<file path="config.mk">
export PLATFORM = ihp-sg13g2
export DESIGN_NAME = learning_sequencer
export DESIGN_NICKNAME = d
export VERILOG_FILES = /design/src/rtl/learning_sequencer.sv
export SDC_FILE = /design/constraint.sdc
export NUM_CORES = 1
export LEC_CHECK = 0
export BUFFER_PORTS_ARGS = -buffer_cell sg13g2_buf_2
export CELL_PAD_IN_SITES_DETAIL_PLACEMENT = 2
export CELL_PAD_IN_SITES_GLOBAL_PLACEMENT = 2
export CORE_MARGIN = 17
export CORE_UTILIZATION = 35
export CTS_CLUSTER_SIZE = 5
export DETAILED_ROUTE_END_ITERATION = 8
export PLACE_DENSITY = 0.83
export SLEW_MARGIN = 40
export SYNTH_ARGS = -nofsm -noshare
export SYNTH_HDL_FRONTEND = slang
export SYNTH_SLANG_ARGS = --single-unit
</file>
<file path="constraint.sdc">
create_clock -name clk -period 1.44 [get_ports clk]
set_input_delay 0.144 -clock clk [delete_from_list [all_inputs] [get_ports clk]]
set_output_delay 0.144 -clock clk [all_outputs]
set_load 0.05 [all_outputs]
</file>
<file path="src/rtl/learning_sequencer.sv">
// Learning-mode sequencer: walks a stored song, plays each prompt note, waits for the answer, scores it.
// Latency: one cycle per FETCH/JUDGE/NEXT, prompt length from memory; outputs depend on registered state only.
module learning_sequencer #(
    parameter int              NOTE_W    = 4,
    parameter int              DUR_W     = 26,
    parameter int              ADDR_W    = 5,
    parameter int              SCORE_W   = 7,
    parameter int              MAX_TRIES = 3,
    parameter logic [DUR_W-1:0] TIMEOUT  = DUR_W'(50_000_000)
) (
    input  logic               clk,
    input  logic               rst,
    input  logic               start,
    input  logic               exam_mode,
    input  logic [NOTE_W-1:0]  note_value,
    input  logic [DUR_W-1:0]   duration_value,
    input  logic               isvalid,
    input  logic [NOTE_W-1:0]  user_input,
    input  logic               comfirm_button,
    output logic [ADDR_W-1:0]  mem_addr,
    output logic               key_on,
    output logic [NOTE_W-1:0]  key,
    output logic               hint_on,
    output logic [SCORE_W-1:0] score,
    output logic [SCORE_W-1:0] mistakes,
    output logic               done,
    output logic [2:0]         state
);

    localparam logic [2:0] S_IDLE   = 3'd0;
    localparam logic [2:0] S_FETCH  = 3'd1;
    localparam logic [2:0] S_PROMPT = 3'd2;
    localparam logic [2:0] S_WAIT   = 3'd3;
    localparam logic [2:0] S_JUDGE  = 3'd4;
    localparam logic [2:0] S_NEXT   = 3'd5;
    localparam logic [2:0] S_DONE   = 3'd6;

    localparam int                 SUM_W     = SCORE_W + 4;
    localparam logic [2:0]         TRIES_MAX = 3'(MAX_TRIES);
    localparam logic [DUR_W-1:0]   TO_LAST   = TIMEOUT - DUR_W'(1);
    localparam logic [SCORE_W-1:0] SCORE_SAT = {SCORE_W{1'b1}};

    logic [2:0]         state_q, state_d;
    logic [ADDR_W-1:0]  addr_q, addr_d;
    logic [NOTE_W-1:0]  note_q, note_d;
    logic [NOTE_W-1:0]  ans_q, ans_d;
    logic [DUR_W-1:0]   dur_q, dur_d;
    logic [DUR_W-1:0]   cnt_q, cnt_d;
    logic               timed_out_q, timed_out_d;
    logic [2:0]         tries_q, tries_d;
    logic [SCORE_W-1:0] score_q, score_d;
    logic [SCORE_W-1:0] mist_q, mist_d;
    logic               exam_q, exam_d;
    logic               hint_q, hint_d;

    logic [DUR_W-1:0]   dur_fetch;
    logic [2:0]         score_inc;
    logic [2:0]         tries_nxt;
    logic [SUM_W-1:0]   score_sum;
    logic               correct;

    always_comb begin
        // a zero-length note would never leave PROMPT, so it plays for one cycle
        dur_fetch = (duration_value == '0) ? DUR_W'(1) : duration_value;
        score_inc = exam_q ? TRIES_MAX : (TRIES_MAX - tries_q);
        tries_nxt = tries_q + 3'd1;
        score_sum = SUM_W'(score_q) + SUM_W'(score_inc);
        correct   = (ans_q == note_q) && !timed_out_q;
    end

    always_comb begin
        state_d     = state_q;
        addr_d      = addr_q;
        note_d      = note_q;
        ans_d       = ans_q;
        dur_d       = dur_q;
        cnt_d       = cnt_q;
        timed_out_d = timed_out_q;
        tries_d     = tries_q;
        score_d     = score_q;
        mist_d      = mist_q;
        exam_d      = exam_q;
        hint_d      = hint_q;

        case (state_q)
            S_IDLE, S_DONE: begin
                if (start) begin
                    score_d     = '0;
                    mist_d      = '0;
                    tries_d     = '0;
                    addr_d      = '0;
                    hint_d      = 1'b0;
                    timed_out_d = 1'b0;
                    exam_d      = exam_mode;
                    state_d     = S_FETCH;
                end
            end
            S_FETCH: begin
                note_d = note_value;
                dur_d  = dur_fetch;
                if (!isvalid) begin
                    state_d = S_DONE;
                end else if (exam_q) begin
                    cnt_d   = '0;
                    state_d = S_WAIT;
                end else begin
                    cnt_d   = dur_fetch;
                    state_d = S_PROMPT;
                end
            end
            S_PROMPT: begin
                if (cnt_q <= DUR_W'(1)) begin
                    cnt_d   = '0;
                    state_d = S_WAIT;
                end else begin
                    cnt_d = cnt_q - DUR_W'(1);
                end
            end
            S_WAIT: begin
                // a confirm on the last allowed cycle is still taken as an answer
                if (comfirm_button) begin
                    ans_d       = user_input;
                    timed_out_d = 1'b0;
                    state_d     = S_JUDGE;
                end else if (cnt_q == TO_LAST) begin
                    timed_out_d = 1'b1;
                    state_d     = S_JUDGE;
                end else begin
                    cnt_d = cnt_q + DUR_W'(1);
                end
            end
            S_JUDGE: begin
                if (correct) begin
                    score_d = (score_sum > SUM_W'(SCORE_SAT)) ? SCORE_SAT
                                                              : score_sum[SCORE_W-1:0];
                    state_d = S_NEXT;
                end else begin
                    if (mist_q != SCORE_SAT) begin
                        mist_d = mist_q + SCORE_W'(1);
                    end
                    tries_d = tries_nxt;
                    if (!exam_q && (tries_nxt < TRIES_MAX)) begin
                        hint_d  = 1'b1;
                        cnt_d   = dur_q;
                        state_d = S_PROMPT;
                    end else begin
                        state_d = S_NEXT;
                    end
                end
            end
            S_NEXT: begin
                tries_d = '0;
                hint_d  = 1'b0;
                if (&addr_q) begin
                    state_d = S_DONE;
                end else begin
                    addr_d  = addr_q + ADDR_W'(1);
                    state_d = S_FETCH;
                end
            end
            default: state_d = S_IDLE;
        endcase
    end

    always_ff @(posedge clk) begin
        if (rst) begin
            state_q     <= S_IDLE;
            addr_q      <= '0;
            note_q      <= '0;
            ans_q       <= '0;
            dur_q       <= '0;
            cnt_q       <= '0;
            timed_out_q <= 1'b0;
            tries_q     <= '0;
            score_q     <= '0;
            mist_q      <= '0;
            exam_q      <= 1'b0;
            hint_q      <= 1'b0;
        end else begin
            state_q     <= state_d;
            addr_q      <= addr_d;
            note_q      <= note_d;
            ans_q       <= ans_d;
            dur_q       <= dur_d;
            cnt_q       <= cnt_d;
            timed_out_q <= timed_out_d;
            tries_q     <= tries_d;
            score_q     <= score_d;
            mist_q      <= mist_d;
            exam_q      <= exam_d;
            hint_q      <= hint_d;
        end
    end

    assign state    = state_q;
    assign mem_addr = addr_q;
    assign key_on   = (state_q == S_PROMPT);
    assign key      = (state_q == S_PROMPT) ? note_q : '0;
    assign hint_on  = hint_q;
    assign score    = score_q;
    assign mistakes = mist_q;
    assign done     = (state_q == S_DONE);

endmodule

</file>
# Word-level counts from Yosys, hierarchy flattened
# Cells that the tools add are included.
op_classes:
  n_addsub: 7
  n_mul: 0
  div_mod_pow: 0
  order_cmp: 3
  n_eq_ne: 20
  n_shift: 0
  muxes: 41
  bitwise_logic: 0
  n_reduce_logical: 23
op_table:
  columns: ["op", "n"]
  rows:
  - ["$mux 26", 8]
  - ["$pmux 26 s4", 1]
  - ["$mux 7", 5]
  - ["$mux 3", 11]
  - ["$pmux 7 s2", 2]
  - ["$add 26x1->26 const B", 1]
  - ["$eq 26x26->1 const B", 1]
  - ["$le 26x1->1 const B", 1]
  - ["$logic_not 26->1", 1]
  - ["$sub 26x1->26 const B", 1]
  - ["$ne 2x2->1 const B", 9]
  - ["$pmux 3 s6", 1]
  - ["$reduce_and 3->1", 5]
  - ["$mux 5", 2]
  - ["$pmux 5 s2", 1]
  - ["$eq 3x3->1 const B", 3]
  - ["$pmux 3 s3", 1]
  - ["$add 7x3->8", 1]
  - ["$gt 8x7->1 const B", 1]
  - ["$reduce_and 4->1", 2]
  - ["$add 7x1->7 const B", 1]
  - ["$ne 7x7->1 const B", 1]
  - ["$eq 3x2->1 const B", 2]
  - ["$mux 1", 6]
  - ["other kinds (21)", 26]
totals:
  reg_bits: 88
  latchBits: 0
  mem_bits_rw: 0
  romBits: 0
  in_bits: 40
  out_inout_bits: 29
  word_cells: 106
  memories: 0

# Logic depth before layout (Yosys ltp)
# Gate-level depths: netlist of the first run.
logic_depth:
  depth_word: 7
  depth_mapped: 10
  ltp_nobuf: 7

# Worst setup path before layout of the first run
# Ideal clock, no wire load.
synth_path:
  path_type: "reg-to-reg"
  from: "register state_q[1] (netlist: state[1])"
  to: "register cnt_q[9]"
  t_arrival_ns: 1.484
  required_ns: 1.323
  path_slack_ns: -0.161
  path_stages_with_launch: 10
  path_buffers: 2
  synth_period_minus_slack_ns: 1.601
  path_cell_list: "dfrbpq_1 buf_2 nor2b_2 nand2b_1 inv_2 o21ai_1 buf_1 or2_1 a221oi_1 a21o_1"
synth_between:
  elab_chain_cells: 3
synth_lines:
  columns: ["element", "line_no", "text"]
  rows:
  - ["start, declared", "43", "logic [2:0] state_q, state_d;"]
  - ["start signal, assigned", "180", "state_q <= state_d;"]
  - ["$eq 3x2->1 *", null, null]
  - ["named net key_on", "21", "output logic key_on,"]
  - ["$reduce_bool 4->1 (no line)", null, null]
  - ["$reduce_and 6->1 (no line)", null, null]
  - ["end signal, assigned", "185", "cnt_q <= cnt_d;"]
  - ["end, declared", "48", "logic [DUR_W-1:0] cnt_q, cnt_d;"]
# The timed path passes the listed nets; every way through them passes the cells marked *.
# A chain may end at the register's enable or synchronous reset.

# Worst setup path in the final report of the first run
layout_path:
  from: "register cnt_q[14]"
  to: "register state_q[0] (netlist: state[0])"
layout_between:
  elab_chain_cells: 3
layout_lines:
  columns: ["element", "line_no"]
  rows:
  - ["$le 26x1->1 / $eq 26x26->1 (equally long branches)", "112, 125"]
  - ["$ne 2x1->1 (no line) / $ne 3x3->1 (equally long branches)", null]
  - ["$reduce_and 3->1 (no line) *", null]
# Mark *: on every way between the ends. The rest lies on a longest branch, timed or not.

==> flow_summary.yaml, run 1 <==
outcome:
  status: "finished with violations"
  violations: "fanout limit, setup timing"
timing:
  post-route-period-util: 1.32
  max_slew.worst_pin.slew_ps: 321
  timing.slew.headroom: 0.872
  hold_ws_ps: 35.2
  finalMaxSlewViolations: 0
  achievable-frequency_ghz: 0.526
  finalHoldViolations: 0
  period_needed_ps: 1900
  drv_fanout: 1
  clock-skew-final_ps: 6.20
  unrepaired_setup_endpoints_after_global_routing: "yes"
  fin_tns_setup_ps: -7620
  postLayoutSetupSlackWorst_ps: -460
  setup-violations-final: 46
global_routing:
  grt_util_metal2: 0.316
  wire_length_of_the_first_global_routing_pass_um: 60100
  antenna_found_initial: 0
  grt_pass1_vias: 7601
  grtUsagemetal3: 0.158
  pin_count_of_the_biggest_net_entering_global_routing: 17
  metal4_usage: 0.00802
  gr-total-overflow: 0
  globalRoute.busiestLayer: "Metal2"
  global_route.usage.total: 0.116
cells_and_area:
  final_util: 0.473
  nNetsFinal: 1184
  layout-area-overhead-vs-synth_pct: 32.4
  layout_commonest_cell: "buf_1"
  leading_cell_types_in_the_layout_fill_and_taps_excluded: "buf_1, buf_2, nand2_1"
  n_antenna_cell: 0
  drive_above_1_share: 0.206
setup_path:
  reg2reg_from: "cnt_q[14]$_SDFFE_PP0P_"
  worst-endpoint-arrival_ps: 2060
  critPathKind: "reg -> reg"
  worst_path_required_ps: 1600
  startpoint_type: "flip-flop"
  startpoint: "cnt_q[14]$_SDFFE_PP0P_"
  worst_setup_path_end_kind: "flip-flop"
  path_max_fanout: 6
run:
  cap_violations: 0
placement:
  placement.io_buffers: 68
  gp_congestion: 0.495
  hpwl_um: 27100
  place_worst_setup_slack_ps: -169
synth:
  syn-cell-area_um2: 11500
  yosys.cell_types.count: 40
  synth-main-ff-cell: "dfrbpq_1"
  synth_sequential_area_ratio: 0.377
  syn_area_per_cell_um2: 14.3
  synth.ff_latch_count: 88
  total_of_warnings_raised_by_yosys: 1
  netlist_instances: 802
pwr:
  fin_total_pwr_mw: 15.4
  max-vdd-ir-drop_mv: 28.2
  pwr_density_cell_nw_per_um2: 1010
  power.leakage_nw: 1110
die:
  n_tap_cell: 0
  die_area_um2: 46200
  core_um2: 32100
  rows: 47
  initial_core_util: 0.357
  die-height_um: 215
  ioPinCount: 69
  die_w_um: 215
clocking:
  clock_tree_from_tritoncts: "done"
  cts-root-buf: "buf_8"
  cts_sinks: 88
  clk_transition_reported_paths_ps: 30
  cts.path.max_buffers: 2
  htree_levels: 4
  cts_made_buffers: 17
  clk_latency_ps: 310
detailed_routing:
  route.final.wire_length_um: 48200
  vias_per_cell: 7.16
  remaining_number_of_nets_flagged_by_the_antenna_check_after_routing: 0
  first_pass_iters: 5
  avgRoutedWirePerCell_um: 41.6
  dr_total_vias: 8283
  dr.first_iter.drc_count: 659
  post-route-drc-count: 0
hold_path:
  worst_min_path_class: "in -> reg"
  launch_point_of_the_worst_hold_path: "note_value[1]"
[final cells by class]
type	count	area, µm²
clock buffers	24	800
clock inverters	8	43.5
fillers	2177	16900
inverters	37	207
multi-input cells	609	6280
flip-flops and latches	88	4330
tie cells	88	639
repair buffers	303	2860
[power breakdown]
group,internal [mW],switching (mW)
Combinational,3.29,4.97
Sequential,4.03,0.376
Clock,1.74,0.972
Total,9.06,6.31
[synthesized netlist by cell type, types with 2 or more instances]
master	count	area, µm²
or3_1	5	63.5
a221oi_1	34	494
xor2_1	9	131
o21ai_1	58	526
nor2_2	2	21.8
buf_1	38	276
buf_16	2	90.7
nor3_2	4	65.3
nor2b_1	16	145
or2_2	3	32.7
or3_2	4	58.1
mux2_1	8	145
nand3_1	18	163
and2_1	34	308
inv_1	36	196
dfrbpq_1	88	4310
nand4_1	20	218
and3_1	9	114
nand2_1	114	827
buf_4	5	72.6
buf_2	7	63.5
nor4_2	7	152
nand3b_1	10	127
a21o_1	21	267
a22oi_1	15	163
nor3_1	24	218
or2_1	8	72.6
nand2b_1	13	118
and4_1	13	189
a21oi_1	83	753
xnor2_1	9	131
nor2_1	50	363
nor4_1	14	152
buf_8	15	354
[layer usage]
metal / vias to the layer above / routed length [µm] / part of all wire
Metal2: 4240 / 26200 / 0.54
Metal3: 517 / 17700 / 0.37
Metal1: 3518 / - / -
Metal5: - / 24 / 0.00050
Metal4: 8 / 4250 / 0.088
[state kept, by name (all words and copies together), names as in the netlist]
| name | count |
|---|---|
| dur_q | 26 |
| cnt_q | 26 |
| note_q | 4 |
| hint_on | 1 |
| timed_out_q | 1 |
| mem_addr | 5 |
| ans_q | 4 |
| mistakes | 7 |
| score | 7 |
| tries_q | 3 |
| state | 3 |
| exam_q | 1 |
[kinds of logic after synthesis]
family / share of synthesized area
muxes: 0.0127
AOI/OAI and AO/OA: 0.194
and+or+nand+nor: 0.301
DFF: 0.377
other: 0.000634
xor gates and xnor gates: 0.0228
buffers and inverters: 0.0925
[metrics by stage]
| stage | cell area (µm²) | instances |
|---|---|---|
| finish | 15200 | 1157 |
| CTS | 14600 | 1119 |
| global route | 15200 | 1157 |
| detailed placement | 13400 | 1067 |
| floorplan | 12100 | 889 |
| global placement | 13400 | 1067 |
[worst max-delay path, stage by stage (launching register included)]
cell and delay, ps:
dfrbpq_2 210, nand4_1 160, buf_2 130, nor4_2 160, buf_2 130, buf_1 80, nand4_1 150, buf_2 140
a22oi_1 130, buf_4 160, nand4_1 140, a21oi_1 160
[path summary, 6_finish.rpt]
path / slack [ps] / cells after the start / endpoint
worst max register to register: -460 / 11 / state[0]$_SDFFE_PP0P_
worst max-delay path: -460 / 11 / state[0]$_SDFFE_PP0P_
worst min-delay path: 40 / 3 / note_q[1]$_SDFFE_PP0P_
worst min register to register: 310 / 2 / dur_q[18]$_SDFFE_PP0P_
[repair_timing]
action                     4_1_cts  5_1_grt
setup endpoints to repair       62       70
setup buffers                   20       37
pin swaps                       28       39
hold buffers                     0        3
hold endpoints to repair         0        3
resized for setup               40       60
Power figures use the tool's default switching activity.
==> inputs of run 2 (changes only) <==
--- a/config.mk
+++ b/config.mk
@@ -8,6 +8,7 @@
 export BUFFER_PORTS_ARGS = -buffer_cell sg13g2_buf_2
 export CELL_PAD_IN_SITES_DETAIL_PLACEMENT = 2
 export CELL_PAD_IN_SITES_GLOBAL_PLACEMENT = 2
+export CORE_ASPECT_RATIO = 1.2
 export CORE_MARGIN = 17
 export CORE_UTILIZATION = 35
 export CTS_CLUSTER_SIZE = 5
==> run 2 against run 1 <==
Net effect: the run still ends with fanout limit, setup timing unresolved; clock-buffer cell count is the same; sequential power is essentially flat; total power increased by 5.2%; sequential share of layout area is 0.57 points lower; global-route usage is 0.89 points higher; largest power group unchanged; highest routed layer unchanged.
==> flow_summary.yaml, run 2 (synthesis gave the netlist of run 1 again) <==
clocking:
  cts_sinks: 88
  htree_levels: 4
  clk_transition_reported_paths_ps: 30
  cts_made_buffers: 17
  cts-root-buf: "buf_8"
  clk_latency_ps: 320
  cts.path.max_buffers: 2
  clock_tree_from_tritoncts: "done"
setup_path:
  worst-endpoint-arrival_ps: 1900
  count_of_buffer_and_inverter_cells_on_the_critical_path: 3
  startpoint_type: "flip-flop"
  crit_slowest_cell: "nor4_2"
  critPathKind: "reg -> reg"
  cpPeakStageDelay_ps: 210
  worst_path_required_ps: 1580
  cp_cell_sequence: "buf_2 -> nor4_2 -> nand4_1 -> buf_4 -> buf_8 -> or3_1 -> nor2_2 -> a22oi_1 -> a221oi_1"
  worst_setup_path_end_kind: "flip-flop"
  gate_family_responsible_for_the_most_delay_along_the_worst_path: "simple AND/OR/NAND/NOR gates"
  path_max_fanout: 5
outcome:
  violations: "fanout limit, setup timing"
  status: "finished with violations"
timing:
  post-route-period-util: 1.22
  max_slew.worst_pin.slew_ps: 341
  setup-violations-final: 35
  fin_tns_setup_ps: -6880
  drv_fanout: 1
  unrepaired_setup_endpoints_after_global_routing: "yes"
  clock-skew-final_ps: 10.6
  period_needed_ps: 1760
  timing.slew.headroom: 0.864
  finalHoldViolations: 0
  finalMaxSlewViolations: 0
  hold_ws_ps: 19.0
  postLayoutSetupSlackWorst_ps: -315
  achievable-frequency_ghz: 0.570
placement:
  placement.io_buffers: 68
  gp_congestion: 0.499
  hpwl_um: 27100
  placed_cell_area_um2: 13400
die:
  n_tap_cell: 0
  rows: 51
  die_area_um2: 46200
  die_w_um: 199
  ioPinCount: 69
  core_um2: 31700
  die-height_um: 232
  initial_core_util: 0.361
pwr:
  max-vdd-ir-drop_mv: 25.3
  pwr_density_cell_nw_per_um2: 1040
  power.leakage_nw: 1090
  fin_total_pwr_mw: 16.2
detailed_routing:
  vias_per_cell: 7.37
  dr.first_iter.drc_count: 929
  remaining_number_of_nets_flagged_by_the_antenna_check_after_routing: 0
  dr_total_vias: 8558
  post-route-drc-count: 0
  avgRoutedWirePerCell_um: 44.1
  first_pass_iters: 7
  route.final.wire_length_um: 51200
global_routing:
  global_route.usage.total: 0.125
  gr-total-overflow: 0
  wire_length_of_the_first_global_routing_pass_um: 64300
  antenna_found_initial: 0
  pin_count_of_the_biggest_net_entering_global_routing: 17
  grt_pass1_vias: 7906
run:
  cap_violations: 0
cells_and_area:
  fillCellCount: 2104
  drive_above_1_share: 0.239
  layout-area-overhead-vs-synth_pct: 35.5
  biggest_regs: "cnt_q x26, dur_q x26"
  area.sequential_um2: 4340
  multiInputGateArea_um2: 6350
  layout_commonest_cell: "buf_1"
  final_util: 0.489
  leading_cell_types_in_the_layout_fill_and_taps_excluded: "buf_1, buf_2, nand2_1"
  post-route-cell-area_um2: 15500
  nNetsFinal: 1188
  n_antenna_cell: 0
hold_path:
  worst_min_path_class: "in -> reg"
run 2: final cells by class:
| class | count | share of cell area |
|---|---|---|
| clock buffers | 24 | 0.0516 |
| inverters | 37 | 0.0139 |
| repair buffers | 307 | 0.201 |
| flip-flops and latches | 88 | 0.280 |
| tie cells | 88 | 0.0412 |
| clock inverters | 8 | 0.00281 |
| multi-input cells | 609 | 0.409 |
run 2: repair_timing:
item	in CTS	in global routing
pin swaps	43	52
endpoints found under the setup margin	46	69
hold buffers	1	0
setup buffers	33	33
gates cloned	0	0
hold endpoints to repair	1	0
resized for setup	63	96
run 2: final timing paths:
path | depth (start not counted) | to | startpoint | slack, ps
hold / removal | 3 | exam_q$_SDFFE_PP0P_ | exam_mode | 20
setup reg to reg | 9 | cnt_q[21]$_SDFFE_PP0P_ | cnt_q[0]$_SDFFE_PP0P_ | -320
hold reg to reg | 2 | dur_q[10]$_SDFFE_PP0P_ | dur_q[10]$_SDFFE_PP0P_ | 310
setup / recovery | 9 | cnt_q[21]$_SDFFE_PP0P_ | cnt_q[0]$_SDFFE_PP0P_ | -320
run 2: stage by stage:
stage	cells	setup WS, ps
3_5_place_dp	1067	-164
5_1_grt	1161	-376
4_1_cts	1132	-50.5
6_report	1161	-315
2_1_floorplan	889	-26.7
3_3_place_gp	1067	-91.8
run 2: worst register-to-register path, delay by kind of cell (launching register included):
kind / cells / stage delay (ps)
AND/OR/NAND/NOR: 4 / 720
flip-flops: 1 / 200
AO/OA/AOI/OAI: 2 / 330
buffers and inverters: 3 / 320
run 2: per-layer routing:
layer,up-vias,wire [µm],global-route usage
Metal3,651,17800,0.160
Metal4,12,6090,0.0152
Metal5,-,113,0
Metal2,4380,27300,0.344
Metal1,3515,-,-
run 2: power breakdown:
group	internal, mW	switching [mW]
Sequential	4.04	0.387
Clock	1.74	0.967
Combinational	3.79	5.25
Total	9.57	6.61
==> inputs of run 3 (changes only) <==
--- a/config.mk
+++ b/config.mk
@@ -14,6 +14,7 @@
 export CTS_CLUSTER_SIZE = 5
 export DETAILED_ROUTE_END_ITERATION = 8
 export PLACE_DENSITY = 0.83
+export RECOVER_POWER = 50
 export SLEW_MARGIN = 40
 export SYNTH_ARGS = -nofsm -noshare
 export SYNTH_HDL_FRONTEND = slang
==> run 3 against run 2 <==
Net effect: the run still ends with fanout limit, setup timing unresolved; die area stayed put; clock skew is 4.6 ps lower; sequential power hardly changed; total power is 0.53% lower; sequential share of layout area is 0.12 points higher; critical path type unchanged; critical endpoint is now cnt_q[19]$_SDFFE_PP0P_; largest cell class unchanged.
==> flow_summary.yaml, run 3 (synthesis gave the netlist of run 1 again) <==
setup_path:
  worst-endpoint-arrival_ps: 1940
  critPathKind: "reg -> reg"
  worst-r2r-setup-slack_ps: -310
  rr_worst_depth: 9
  worst_setup_path_end_kind: "flip-flop"
  cpPeakStageDelay_ps: 210
  cp_cell_sequence: "buf_2 -> nor4_2 -> nand4_1 -> buf_4 -> nor3_2 -> nand3_1 -> buf_1 -> a221oi_1 -> or2_1"
  crit_slowest_cell: "dfrbpq_2"
  startpoint_type: "flip-flop"
  count_of_buffer_and_inverter_cells_on_the_critical_path: 3
  worst_path_required_ps: 1640
  gate_family_responsible_for_the_most_delay_along_the_worst_path: "simple AND/OR/NAND/NOR gates"
  reg2reg_from: "cnt_q[0]$_SDFFE_PP0P_"
  reg2reg_to: "cnt_q[19]$_SDFFE_PP0P_"
  path_max_fanout: 5
cells_and_area:
  biggest_regs: "cnt_q x26, dur_q x26"
  post-route-cell-area_um2: 15400
  layout_commonest_cell: "buf_1"
  final_cell_count_no_fill: 1161
  fillCellCount: 2117
  layout-area-overhead-vs-synth_pct: 34.9
  drive_above_1_share: 0.215
  nNetsFinal: 1188
  n_antenna_cell: 0
  leading_cell_types_in_the_layout_fill_and_taps_excluded: "buf_1, nand2_1, buf_2"
die:
  die_area_um2: 46200
  ioPinCount: 69
  n_tap_cell: 0
  die-height_um: 232
  initial_core_util: 0.361
  core_um2: 31700
  die_w_um: 199
  rows: 51
detailed_routing:
  dr_total_vias: 8588
  dr.first_iter.drc_count: 1037
  route.final.wire_length_um: 51300
  remaining_number_of_nets_flagged_by_the_antenna_check_after_routing: 0
  first_pass_iters: 5
  avgRoutedWirePerCell_um: 44.2
  post-route-drc-count: 0
  vias_per_cell: 7.40
clocking:
  clock_tree_from_tritoncts: "done"
  cts.path.max_buffers: 2
  htree_levels: 4
  cts_made_buffers: 17
  cts-root-buf: "buf_8"
  clk_latency_ps: 320
  clk_transition_reported_paths_ps: 30
  cts_sinks: 88
global_routing:
  wire_length_of_the_first_global_routing_pass_um: 64300
  global_route.usage.total: 0.125
  gr-total-overflow: 0
  pin_count_of_the_biggest_net_entering_global_routing: 17
  grt_pass1_vias: 7906
  antenna_found_initial: 0
hold_path:
  min_delay_worst_endpoint: "note_q[1]$_SDFFE_PP0P_"
  worst_min_path_class: "in -> reg"
  hold_depth: 3
  launch_point_of_the_worst_hold_path: "note_value[1]"
pwr:
  switchingPower_mw: 6.56
  internal-power_mw: 9.54
  pwr_density_cell_nw_per_um2: 1040
  p_sw_frac: 0.407
  power.leakage_nw: 1090
  pwr-share-comb: 0.557
  sequentialPowerShare: 0.275
  fin_total_pwr_mw: 16.1
  share_clk_of_total_power: 0.168
  max-vdd-ir-drop_mv: 25.1
timing:
  setup-violations-final: 53
  unrepaired_setup_endpoints_after_global_routing: "yes"
  clock-skew-final_ps: 6.07
  post-route-period-util: 1.21
  max_slew.worst_pin.slew_ps: 313
  fin_tns_setup_ps: -7300
  period_needed_ps: 1750
  achievable-frequency_ghz: 0.573
  drv_fanout: 1
  finalHoldViolations: 0
  finalMaxSlewViolations: 0
  postLayoutSetupSlackWorst_ps: -305
  timing.slew.headroom: 0.875
run:
  cap_violations: 0
placement:
  hpwl_um: 27100
  gp_congestion: 0.499
  placed_cell_area_um2: 13400
  placement.io_buffers: 68
  dpl.cell_count: 1067
outcome:
  violations: "fanout limit, setup timing"
  status: "finished with violations"
==> run 3: final cells by class <==
cell class	count	area, µm²	share of cell area
clock buffers	24	800	0.0518
clock inverters	8	43.5	0.00282
tie cells	88	639	0.0413
flip-flops and latches	88	4340	0.281
multi-input cells	609	6350	0.411
repair buffers	307	3060	0.198
inverters	37	216	0.0140
==> run 3: worst reg2reg max path: stages (launching register included) <==
cell and delay [ps]:
dfrbpq_2 210, buf_2 90, nor4_2 210, nand4_1 170, buf_4 140, nor3_2 130, nand3_1 190, buf_1 130
a221oi_1 210, or2_1 140
==> run 3: how the worst max path moves through the flow <==
stage,start,end,slack (ps),cells past startpoint
2_1_floorplan,cnt_q[1]$_SDFFE_PP0P_,cnt_q[17]$_SDFFE_PP0P_,-30,8
6_report,cnt_q[0]$_SDFFE_PP0P_,cnt_q[19]$_SDFFE_PP0P_,-310,9
5_1_grt,cnt_q[1]$_SDFFE_PP0P_,cnt_q[19]$_SDFFE_PP0P_,-380,9
3_3_place_gp,cnt_q[13]$_SDFFE_PP0P_,cnt_q[0]$_SDFFE_PP0P_,-90,7
3_5_place_dp,cnt_q[2]$_SDFFE_PP0P_,cnt_q[13]$_SDFFE_PP0P_,-160,9
4_1_cts,state[0]$_SDFFE_PP0P_,cnt_q[0]$_SDFFE_PP0P_,-50,7
==> run 3: metal layers <==
| metal | vias to the layer above | global-route usage | wire length (µm) |
|---|---|---|---|
| Metal5 | - | 0 | 24 |
| Metal4 | 4 | 0.0152 | 6350 |
| Metal3 | 644 | 0.160 | 18000 |
| Metal2 | 4420 | 0.344 | 27000 |
| Metal1 | 3520 | - | - |
==> run 3: power groups by stage <==
| stage | Combinational (mW) | Clock, mW | Sequential [mW] |
|---|---|---|---|
| after floorplan | 4.12 | 0 | 4.35 |
| after global placement | 6.19 | 0 | 4.32 |
| after detailed placement | 6.42 | 0 | 4.33 |
| after CTS | 7.10 | 2.67 | 4.33 |
| after global routing | 9.42 | 2.82 | 4.46 |
| final | 8.97 | 2.71 | 4.42 |
==> run 3: stage by stage <==
stage	hold WS [ps]	setup slack, ps	util
CTS	2.83	-50.5	0.466
detailed placement	293	-164	0.421
floorplan	245	-26.7	-
finish	24.7	-305	0.487
global placement	288	-91.8	0.421
global route	1.58	-376	0.487
==> run 3: timing repair <==
action | CTS | global route
pin swaps | 43 | 52
gates cloned | 0 | 0
hold buffers | 1 | 0
resized for setup | 63 | 96
endpoints found under the setup margin | 46 | 69
endpoints found under the hold margin | 1 | 0
setup buffers | 33 | 33
